$ cat src/rtl/abs_pump_arbiter.sv
// ---------------------------------------------------------------------------
// abs_pump_arbiter
// Arbitrates the shared ABS recovery pump between the four wheel channels.
// The pump is spun up before the first grant, each grant lasts at least
// MIN_HOLD cycles, a contended owner is preempted after MAX_HOLD cycles, and
// every hand-over inserts one dead cycle so two release valves never overlap.
//
// Ports:
//   clk        clock, rising edge
//   reset      asynchronous, active-high
//   req[3:0]   per-wheel pump request (bit0 FL, bit1 FR, bit2 RL, bit3 RR)
//   grant[3:0] one-hot (or zero) release-valve permission
//   pump_on    recovery pump motor enable
//   active_id  index of current or last owner
//   busy       high whenever the arbiter is not idle
//   preempt    one-cycle pulse during the dead cycle after a forced preemption
//
// Build option: define ABS_PUMP_FRONT_PRIORITY_EN to give the front wheels
// strict priority over the rear wheels (round-robin inside each pair).
//
// State | Meaning
// IDLE   | pump off, no grant
// SPINUP | pump running up to speed, no grant yet
// SERVE  | pump on, grant held by active_id
// SWITCH | single valve dead-time cycle between owners
// ---------------------------------------------------------------------------
module abs_pump_arbiter #(
    parameter int SPINUP_CYC = 2,
    parameter int MIN_HOLD   = 4,
    parameter int MAX_HOLD   = 16
) (
    input  logic       clk,
    input  logic       reset,
    input  logic [3:0] req,
    output logic [3:0] grant,
    output logic       pump_on,
    output logic [1:0] active_id,
    output logic       busy,
    output logic       preempt
);

    typedef enum logic [1:0] {IDLE, SPINUP, SERVE, SWITCH} state_t;

    localparam logic [3:0] SPIN_LAST = 4'(SPINUP_CYC - 1);
    localparam logic [4:0] HOLD_MIN  = 5'(MIN_HOLD - 1);
    localparam logic [4:0] HOLD_MAX  = 5'(MAX_HOLD - 1);

    state_t     state, state_nxt;
    logic [3:0] spin_cnt, spin_nxt;
    logic [4:0] hold_cnt, hold_nxt;
    logic [1:0] id_nxt;
    logic       preempt_nxt;
    logic [3:0] arb_req;
    logic [3:0] owner_mask;
    logic [3:0] rivals;
    logic [1:0] winner;

    // First requesting channel after 'last', wrapping modulo 4.
    function automatic logic [1:0] rr_pick(input logic [3:0] r, input logic [1:0] last);
        logic [1:0] idx;
        logic       found;
        rr_pick = last;
        found   = 1'b0;
        for (int i = 1; i <= 4; i++) begin
            idx = last + 2'(i);
            if (!found && r[idx]) begin
                rr_pick = idx;
                found   = 1'b1;
            end
        end
    endfunction

    assign owner_mask = 4'b0001 << active_id;

`ifdef ABS_PUMP_FRONT_PRIORITY_EN
    // Front requests mask out the rear pair; a front owner is only contested
    // by the other front wheel, a rear owner by anyone.
    assign arb_req = (req[1:0] != 2'b00) ? {2'b00, req[1:0]} : req;
    assign rivals  = active_id[1] ? (req & ~owner_mask)
                                  : (req & 4'b0011 & ~owner_mask);
`else
    assign arb_req = req;
    assign rivals  = req & ~owner_mask;
`endif

    assign winner = rr_pick(arb_req, active_id);

    always_comb begin
        state_nxt   = state;
        spin_nxt    = spin_cnt;
        hold_nxt    = hold_cnt;
        id_nxt      = active_id;
        preempt_nxt = 1'b0;
        case (state)
            IDLE: begin
                if (req != 4'b0000) begin
                    state_nxt = SPINUP;
                    spin_nxt  = 4'd0;
                end
            end
            SPINUP: begin
                if (req == 4'b0000) begin
                    state_nxt = IDLE;
                    spin_nxt  = 4'd0;
                end else if (spin_cnt == SPIN_LAST) begin
                    state_nxt = SERVE;
                    spin_nxt  = 4'd0;
                    hold_nxt  = 5'd0;
                    id_nxt    = winner;
                end else begin
                    spin_nxt = spin_cnt + 4'd1;
                end
            end
            SERVE: begin
                // Release takes precedence so a dropping owner is never
                // reported as preempted.
                if (!req[active_id] && (hold_cnt >= HOLD_MIN)) begin
                    state_nxt = SWITCH;
                    hold_nxt  = 5'd0;
                end else if ((hold_cnt == HOLD_MAX) && (rivals != 4'b0000)) begin
                    state_nxt   = SWITCH;
                    hold_nxt    = 5'd0;
                    preempt_nxt = 1'b1;
                end else if (hold_cnt != HOLD_MAX) begin
                    hold_nxt = hold_cnt + 5'd1;
                end
            end
            SWITCH: begin
                if (req != 4'b0000) begin
                    state_nxt = SERVE;
                    hold_nxt  = 5'd0;
                    id_nxt    = winner;
                end else begin
                    state_nxt = IDLE;
                end
            end
            default: state_nxt = IDLE;
        endcase
    end

    // Outputs are registered from the next-state values so they align with
    // the state they describe and clear asynchronously with reset.
    always_ff @(posedge clk or posedge reset) begin
        if (reset) begin
            state     <= IDLE;
            spin_cnt  <= 4'd0;
            hold_cnt  <= 5'd0;
            active_id <= 2'd3;
            grant     <= 4'b0000;
            pump_on   <= 1'b0;
            busy      <= 1'b0;
            preempt   <= 1'b0;
        end else begin
            state     <= state_nxt;
            spin_cnt  <= spin_nxt;
            hold_cnt  <= hold_nxt;
            active_id <= id_nxt;
            grant     <= (state_nxt == SERVE) ? (4'b0001 << id_nxt) : 4'b0000;
            pump_on   <= (state_nxt != IDLE);
            busy      <= (state_nxt != IDLE);
            preempt   <= preempt_nxt;
        end
    end

endmodule

$ cat config.mk
export PLATFORM = ihp-sg13g2
export DESIGN_NAME = abs_pump_arbiter
export DESIGN_NICKNAME = d
export VERILOG_FILES = /design/src/rtl/abs_pump_arbiter.sv
export SDC_FILE = /design/constraint.sdc
export NUM_CORES = 1
export LEC_CHECK = 0
export ABC_AREA = 1
export BUFFER_PORTS_ARGS = -buffer_cell sg13g2_buf_4
export CORE_AREA = 30 30 93 96
export DETAILED_ROUTE_END_ITERATION = 10
export DIE_AREA = 0 0 123 126
export GPL_ROUTABILITY_DRIVEN = 0
export PLACE_DENSITY = 0.73
export SYNTH_ARGS = -nofsm -noshare
export SYNTH_HDL_FRONTEND = slang
export SYNTH_SLANG_ARGS = --single-unit
$ cat constraint.sdc
create_clock -name clk -period 1.3 [get_ports clk]
set_clock_uncertainty 0.1 [all_clocks]
set_input_delay 0.065 -clock clk [delete_from_list [all_inputs] [get_ports clk]]
set_output_delay 0.065 -clock clk [all_outputs]
set_load 0.1 [all_outputs]
==> impl_metrics.toml, run 1 <==
[run_status]
status = "finished with violations"
violations = "negative setup slack"

[drt]
via_per_inst = 5.67
drt-total-wl_mm = 3.89
ant_nets = 0
drtIter0Drc = 66
vias = 1061
metal2_length_mm = 2.04
drc = 0
drtPass1Iterations = 4
wl_per_cell_um = 20.8
metal4WireLength_um = 131
dr_wl_metal3_mm = 1.72

[cells_and_area]
area_growth_pct = 25.0
layout.nets = 194
drive_above_1_share_pct = 32.6
antenna_cells = 0
final_common_cell = "nand2_1"
layoutNonFillerInstCount = 187
final_cell_mix = "nand2_1 (21), inv_1 (19), nand2_2 (19), dfrbpq_1 (18), buf_1 (15)"
final_area_um2 = 2530

[power]
pwr-share-seq_pct = 38.7
power_density_nw_per_um2 = 1140
clockPowerShare_pct = 7.0
ir_drop_mv = 9.20
p_sw_uw = 1180
switching_share_pct = 40.7
report.power.total_uw = 2890
leakagePower_uw = 0.106
combPwrFrac_pct = 54.3
p_int_uw = 1720

[sta]
setup_viol = 9
worst_slew_pin_slew_ns = 0.332
hold_violations = 0
fin_hold_ws_ns = 0.137
min_period_ns = 1.35
rsz0062_at_grt = "yes"
finalCritPeriodShare_pct = 104
max_freq_mhz = 740
setup_slack_ns = -0.0522
maxSlewViolCount = 0
slew_headroom_pct = 86.8
drv_fanout = 0

[clock_network]
cts_tree = "built"
cts_max_level = 2
cts-root-buf = "buf_2"
clk_latency_ns = 0.19
clk_pin_slew_worst_paths_ns = 0.06
numCtsBuffers = 5
cts_sinks = 19
clockBufferDepth = 2

[grt]
grt_antenna_before_repair = 0
grt_max_degree = 9
grt_pass1_wl_mm = 5.83
grt.total_usage_pct = 3.34
grt_pass1_vias = 1009
grt-ovfl-total = 0

[floorplanning]
die_h_um = 126
core_um2 = 4010
die_area_um2 = 15500
start_util_pct = 50.5
taps = 0
row_count = 17
die_w_um = 123
num_io_pins = 15

[worst_setup_path]
path_max_fanout = 8
path_common_cell = "nand2_2"
path_cells = "buf_8 > inv_8 > buf_2 > nand2_2 > nand2_2 > nor2_2 > nand3_1 > buf_1 > nor2b_1 > nand2_1 > nand2_2 > inv_4 > nand2b_1 > a21oi_2"
start_kind = "flip-flop"
worstPathRequired_ns = 1.28
slowest_delay_ns = 0.21
critical_path_buf_inv_count = 5
arrival_ns = 1.33
cp_slowest_cell = "dfrbpq_2"
path_class = "flip-flop to flip-flop"
crit_family = "simple AND/OR/NAND/NOR gates"
cp-end-kind = "flip-flop"

[yosys]
netlist_instances = 147
ys_types = 23
synth.avg_cell_area_um2 = 13.8
synth-seq-cells = 19
synth_seq_area_share_pct = 45.9
ys_warn_count = 1
synthesis.nets = 153
syn-cell-area_um2 = 2030

[place]
io_buffers = 14
dp_hpwl_mm = 2.80
dp.cells = 171
place_area_um2 = 2280

[job]
max_cap_viol_count = 0

[hold_path]
hold_path_class = "input pin to async pin"
==> registers in the layout, indices dropped and copies added, names as in the netlist <==
| register | cells |
|---|---|
| hold_cnt | 5 |
| grant | 4 |
| spin_cnt | 4 |
| active_id | 2 |
| state | 2 |
| busy | 1 |
| preempt | 1 |
==> cells in the mapped netlist <==
library cell   n  area share (%)
nand4_1        3             1.6
nor2b_1        6             2.7
nand2_2        7             3.8
o21ai_1        6             2.7
nand2_1       33              12
nor2_2         1            0.54
xor2_1         1            0.72
inv_8          1            0.90
nand3_1        8             3.6
buf_16         1             2.2
a21oi_1       12             5.4
nor2_1        14             5.0
inv_1         19             5.1
a21o_1         1            0.63
nand2b_1       3             1.3
buf_1          1            0.36
inv_2          2            0.72
xnor2_1        3             2.1
nor3_1         3             1.3
a22oi_1        1            0.54
or2_1          1            0.45
nor4_1         1            0.54
dfrbpq_1      19              46
==> final timing paths <==
check / from / to / slack [ns] / depth (start not counted)
setup / recovery: active_id[0]$_DFF_PP1_ / hold_cnt[3]$_DFFE_PP0P_ / -0.05 / 14
hold / removal: reset / hold_cnt[1]$_DFFE_PP0P_ / 0.14 / 2
setup reg to reg: active_id[0]$_DFF_PP1_ / hold_cnt[3]$_DFFE_PP0P_ / -0.05 / 14
hold reg to reg: hold_cnt[4]$_DFFE_PP0P_ / hold_cnt[4]$_DFFE_PP0P_ / 0.20 / 2
max in group asynchronous: reset / busy$_DFF_PP0_ / 0.67 / 3
min in group clk: hold_cnt[4]$_DFFE_PP0P_ / hold_cnt[4]$_DFFE_PP0P_ / 0.20 / 2
==> layout make-up <==
cell class	instances	area [µm²]
Timing Repair Buffer	36	405
Clock inverter	1	5.44
Fill cell	226	1480
Multi-Input combinational cell	104	1000
Inverter	22	142
Sequential cell	19	933
Clock buffer	5	45.4
==> worst register-to-register path: cells and delay by family, from the launching register on <==
family | cells | stage delay [ns]
simple gates | 8 | 0.53
buf+inv | 5 | 0.36
flops | 1 | 0.21
compound gates | 1 | 0.05
==> repair_timing <==
item	in CTS	in global routing
hold buffers	0	0
setup buffers	6	4
pin swaps	4	9
setup endpoints to repair	4	12
gates resized for setup	9	20
==> power by group through the flow <==
stage | Sequential (µW) | Clock (µW) | Combinational (µW)
finish | 1120 | 202 | 1570
global route | 1130 | 226 | 1690
CTS | 1110 | 206 | 1420
detailed placement | 1130 | 0 | 1310
global placement | 1120 | 0 | 1280
floorplan | 1270 | 0 | 858
==> cells by family (layout without fill, tap and decap cells) <==
logic type             count (synthesis)  count (layout)  share of synthesized area (%)
XOR/XNOR                               4               4                           2.86
buffers and inverters                 24              64                           9.31
flip-flops                            19              19                           45.9
AND/OR/NAND/NOR                       80              80                           32.7
AO/OA/AOI/OAI                         20              20                           9.22
==> layer usage <==
layer	part of all wire, %	GRT usage [%]
Metal3	44	5.54
Metal4	3.4	0
Metal2	52	8.13
Metal5	0	0
==> stage by stage <==
stage	setup WS (ns)	util (%)	setup TNS [ns]
2_1_floorplan	0.0663	-	0
3_3_place_gp	-0.0147	57.0	-0.0147
3_5_place_dp	-0.108	57.0	-0.226
4_1_cts	-0.0126	60.5	-0.0232
5_1_grt	-0.146	63.2	-1.17
6_report	-0.0522	63.2	-0.305
Note: power is estimated with default switching activity, not from simulation.
==> inputs of run 2 (changes only) <==
BUFFER_PORTS_ARGS = -buffer_cell sg13g2_buf_2   (was -buffer_cell sg13g2_buf_4)
REMOVE_ABC_BUFFERS = 1   (was unset)
==> run 2 against run 1 <==
  * The run still ends with negative setup slack unresolved
  * Maximum frequency grew 3.1%
  * Highest routed layer unchanged
  * Power shrank 6.1%
  * Clock-buffer cell count is the same
  * Sequential power is essentially flat
  * Wire length shrank 3.6%
  * Worst hold slack lost 0.020 ns
  * Combinational power shrank 12%
  * Global-route usage shrank 0.16 points
  * Final area shrank 6.8%
  * Sequential share of layout area grew 2.9 points
  * Critical endpoint is now grant[3]$_DFF_PP0_
  * Non-clock buffer count shrank 4
==> impl_metrics.toml, run 2 (same netlist as run 1, synthesis figures left out) <==
[sta]
worst_slew_pin_slew_ns = 0.304
setup_viol = 1
finalCritPeriodShare_pct = 101
min_period_ns = 1.31
max_freq_mhz = 762
slew_headroom_pct = 87.9
rsz0062_at_grt = "yes"
drv_fanout = 0
maxSlewViolCount = 0
setup_slack_ns = -0.0122
hold_violations = 0

[power]
power_density_nw_per_um2 = 1150
leakagePower_uw = 0.114
ir_drop_mv = 7.10

[run_status]
status = "finished with violations"
violations = "negative setup slack"

[cells_and_area]
layoutNonFillerInstCount = 183
regMostFlops = "hold_cnt"
antenna_cells = 0
layout.nets = 190
top_regs = "hold_cnt (5), grant (4), spin_cnt (4)"
finish.utilization_pct = 58.9
drive_above_1_share_pct = 27.3
largest_reg_flops = 5
final_common_cell = "nand2_1"
final_cell_mix = "nand2_1 (27), buf_2 (21), inv_1 (19), dfrbpq_1 (15), buf_1 (15)"
area_growth_pct = 16.5

[grt]
grt_max_degree = 9
grt_antenna_before_repair = 0
grt_pass1_wl_mm = 5.53
grt.total_usage_pct = 3.18
grt-ovfl-total = 0
grt_pass1_vias = 953

[drt]
wl_per_cell_um = 20.5
drc = 0
metal2_length_mm = 1.85
drtPass1Iterations = 4
vias = 1055
via_per_inst = 5.77
metal4WireLength_um = 170
drt-total-wl_mm = 3.75
ant_nets = 0
dr_wl_metal3_mm = 1.73
drtIter0Drc = 68

[floorplanning]
die_area_um2 = 15500
die_w_um = 123
start_util_pct = 50.5
die_h_um = 126
row_count = 17
num_io_pins = 15
core_um2 = 4010
taps = 0

[clock_network]
cts_max_level = 2
clk_latency_ns = 0.19
cts-root-buf = "buf_2"
cts_sinks = 19
clk_pin_slew_worst_paths_ns = 0.06
cts_tree = "built"
numCtsBuffers = 5
hold_buffers = 0
clockBufferDepth = 2

[worst_setup_path]
cp-end-kind = "flip-flop"
path_max_fanout = 7
start_kind = "flip-flop"
r2r_cells = 11
path_class = "flip-flop to flip-flop"
arrival_ns = 1.26
worstPathRequired_ns = 1.25

[place]
dp_hpwl_mm = 2.86
io_buffers = 14
place_ws_ns = -0.0200
dp.cells = 170

[hold_path]
hold_path_class = "input pin to async pin"

[job]
max_cap_viol_count = 0
run 2: cell count changes in the layout (fill, tap and decap cells not counted), moves of 2 or more:
cell      change
a21oi_2       -4
nor2_2        +2
dfrbpq_2      +3
nand2_2       -6
dfrbpq_1      -3
nor2_1        -2
buf_2        +11
buf_4        -14
nand2_1       +6
a21oi_1       +4
run 2: path summary, 6_finish.rpt:
kind,from,endpoint,slack [ns]
setup / recovery,active_id[0]$_DFF_PP1_,grant[3]$_DFF_PP0_,-0.01
hold / removal,reset,active_id[0]$_DFF_PP1_,0.12
setup reg to reg,active_id[0]$_DFF_PP1_,grant[3]$_DFF_PP0_,-0.01
hold reg to reg,spin_cnt[0]$_DFFE_PP0P_,spin_cnt[0]$_DFFE_PP0P_,0.20
max in group asynchronous,reset,busy$_DFF_PP0_,0.68
min in group clk,req[0],state[1]$_DFF_PP0_,0.19
run 2: area by class of cell:
type                       instances  area [µm²]
sequential                        19         938
multi-input combinational        104         956
timing repair buffer              32         278
clock buffer                       5        45.4
inverter                          22         138
clock inverter                     1        5.44
fill                             232        1650
run 2: report_power, final:
group          total [µW]  switching (µW)  internal, µW
combinational        1380             913           470
clock                 201             122          78.8
sequential           1130            81.6          1050
run 2: per-layer routing:
metal	part of all wire [%]	GRT usage, %	vias up
Metal1	-	-	551
Metal4	4.5	0	0
Metal5	0	0	-
Metal2	49	7.74	467
Metal3	46	5.27	37
run 2: worst max-delay path, stage by stage (launching register included):
cell	delay, ns
dfrbpq_2	0.22
buf_8	0.09
inv_8	0.03
nand2_1	0.03
nand2_1	0.07
nor2_2	0.07
nand3_1	0.11
nand2_1	0.07
nand2_1	0.06
nand2_1	0.06
nand3_1	0.14
nor3_1	0.13
run 2: stage by stage:
| step | setup TNS (ns) | area, µm² | total power (µW) | hold slack [ns] |
|---|---|---|---|---|
| finish | -0.0122 | 2360 | 2720 | 0.117 |
| global route | -0.506 | 2360 | 2880 | 0.106 |
| CTS | 0 | 2260 | 2610 | 0.116 |
| detailed placement | -0.0200 | 2200 | 2380 | 0.186 |
| global placement | 0 | 2200 | 2340 | 0.173 |
| floorplan | -0.532 | 1970 | 2060 | 0.160 |
run 2: what timing repair did:
| item | 4_1_cts | 5_1_grt |
|---|---|---|
| setup buffers | 1 | 6 |
| pin swaps | 3 | 12 |
| endpoints found under the setup margin | 5 | 11 |
| resized for setup | 3 | 14 |
==> inputs of run 3 (changes only) <==
TNS_END_PERCENT = 50   (was unset)
==> run 3 against run 2 <==
  * The run still ends with negative setup slack unresolved
  * Global-route usage unchanged
  * Worst hold slack got worse by 0.00051 ns
  * Sequential cell count unchanged
  * Critical path type unchanged
  * Highest routed layer unchanged
  * Worst setup slack improved by 0.0018 ns
  * Clock power about the same
  * Non-clock buffer count unchanged
  * Clock-buffer cell count unchanged
  * First-iteration DRC count decreased by 2.9%
  * Largest power group unchanged
  * Final cell count unchanged
  * Largest cell class unchanged
  * Power about the same
  * Final area unchanged
==> impl_metrics.toml, run 3 (same netlist as run 1, synthesis figures left out) <==
[run_status]
status = "finished with violations"
violations = "negative setup slack"

[power]
clockPowerShare_pct = 7.4
switching_share_pct = 41.1
combPwrFrac_pct = 50.9
leakagePower_uw = 0.114
p_sw_uw = 1120
report.power.total_uw = 2720
pwr-share-seq_pct = 41.7
p_int_uw = 1600
power_density_nw_per_um2 = 1150
ir_drop_mv = 7.10

[sta]
rsz0062_at_grt = "yes"
maxSlewViolCount = 0
slew_headroom_pct = 87.9
fin_setup_tns_ns = -0.0104
worst_slew_pin_slew_ns = 0.304
setup_viol = 1
min_period_ns = 1.31
drv_fanout = 0
finalCritPeriodShare_pct = 101
max_freq_mhz = 763
hold_violations = 0
setup_slack_ns = -0.0104

[place]
dp_hpwl_mm = 2.86
place_ws_ns = -0.0200
io_buffers = 14

[worst_setup_path]
path_max_fanout = 7
start_kind = "flip-flop"
path_class = "flip-flop to flip-flop"
worstPathRequired_ns = 1.25
arrival_ns = 1.26
cp-end-kind = "flip-flop"

[cells_and_area]
drive_above_1_share_pct = 27.3
layout.nets = 190
area_growth_pct = 16.5
final_cell_mix = "nand2_1 (27), buf_2 (21), inv_1 (19), dfrbpq_1 (15), buf_1 (15)"
largest_reg_flops = 5
regMostFlops = "hold_cnt"
final_common_cell = "nand2_1"
antenna_cells = 0
top_regs = "hold_cnt (5), grant (4), spin_cnt (4)"

[grt]
grt.total_usage_pct = 3.18
grt-ovfl-total = 0
grt_antenna_before_repair = 0
grt_max_degree = 9
grt_pass1_wl_mm = 5.53
grt_pass1_vias = 953

[clock_network]
cts_max_level = 2
cts_tree = "built"
hold_buffers = 0
cts-root-buf = "buf_2"
clk_latency_ns = 0.19
clockBufferDepth = 2
cts_sinks = 19
clk_pin_slew_worst_paths_ns = 0.06
numCtsBuffers = 5

[drt]
metal4WireLength_um = 198
drtPass1Iterations = 4
ant_nets = 0
wl_per_cell_um = 20.5
drc = 0
vias = 1056
metal2_length_mm = 1.82
top_layer_used = "Metal4"
dr_wl_metal3_mm = 1.72
drtIter0Drc = 66
drt-total-wl_mm = 3.75
via_per_inst = 5.77

[floorplanning]
die_w_um = 123
die_h_um = 126
start_util_pct = 50.5
row_count = 17
num_io_pins = 15
die_area_um2 = 15500
taps = 0
core_um2 = 4010

[hold_path]
hold_path_class = "input pin to async pin"

[job]
max_cap_viol_count = 0
## run 3: layer usage
metal / global-route usage, % / vias up
Metal5: 0 / -
Metal4: 0 / 0
Metal3: 5.27 / 37
Metal2: 7.74 / 468
Metal1: - / 551
## run 3: power by group through the flow
stage	Sequential [µW]	Clock [µW]	Combinational, µW
finish	1130	201	1380
global route	1150	228	1500
CTS	1130	208	1280
detailed placement	1130	0	1250
global placement	1130	0	1210
floorplan	1330	0	729
## run 3: timing repair
item	4_1_cts	5_1_grt
resized for setup	3	14
pin swaps	3	11
endpoints found under the setup margin	5	11
setup buffers	1	6
## run 3: final cells by class
type,instances,area [µm²]
sequential,19,938
fill,232,1650
multi-input combinational,104,956
clock inverter,1,5.44
clock buffer,5,45.4
inverter,22,138
timing repair buffer,32,278
## run 3: metrics by stage
stage | utilization, % | area [µm²] | std cells | hold WS [ns]
detailed placement | 54.8 | 2200 | 170 | 0.186
global placement | 54.8 | 2200 | 170 | 0.173
CTS | 56.4 | 2260 | 177 | 0.116
floorplan | - | 1970 | 145 | 0.160
finish | 58.9 | 2360 | 183 | 0.117
global route | 58.9 | 2360 | 183 | 0.106
## run 3: worst paths after layout
kind                       depth (start not counted)  slack (ns)                 endpoint               startpoint
hold reg to reg                                    1        0.20  spin_cnt[0]$_DFFE_PP0P_  spin_cnt[0]$_DFFE_PP0P_
setup / recovery                                  11       -0.01       grant[3]$_DFF_PP0_   active_id[0]$_DFF_PP1_
hold / removal                                     2        0.12   active_id[0]$_DFF_PP1_                    reset
max in group asynchronous                          3        0.69           busy$_DFF_PP0_                    reset
min in group clk                                   4        0.19       state[1]$_DFF_PP0_                   req[0]
setup reg to reg                                  11       -0.01       grant[3]$_DFF_PP0_   active_id[0]$_DFF_PP1_
## run 3: critical path, cell delays in order, from the launching register on
cell and delay [ns]:
dfrbpq_2 0.22, buf_8 0.09, inv_8 0.03, nand2_1 0.03, nand2_1 0.07, nor2_2 0.07
nand3_1 0.11, nand2_1 0.07, nand2_1 0.06, nand2_1 0.06, nand3_1 0.14, nor3_1 0.12
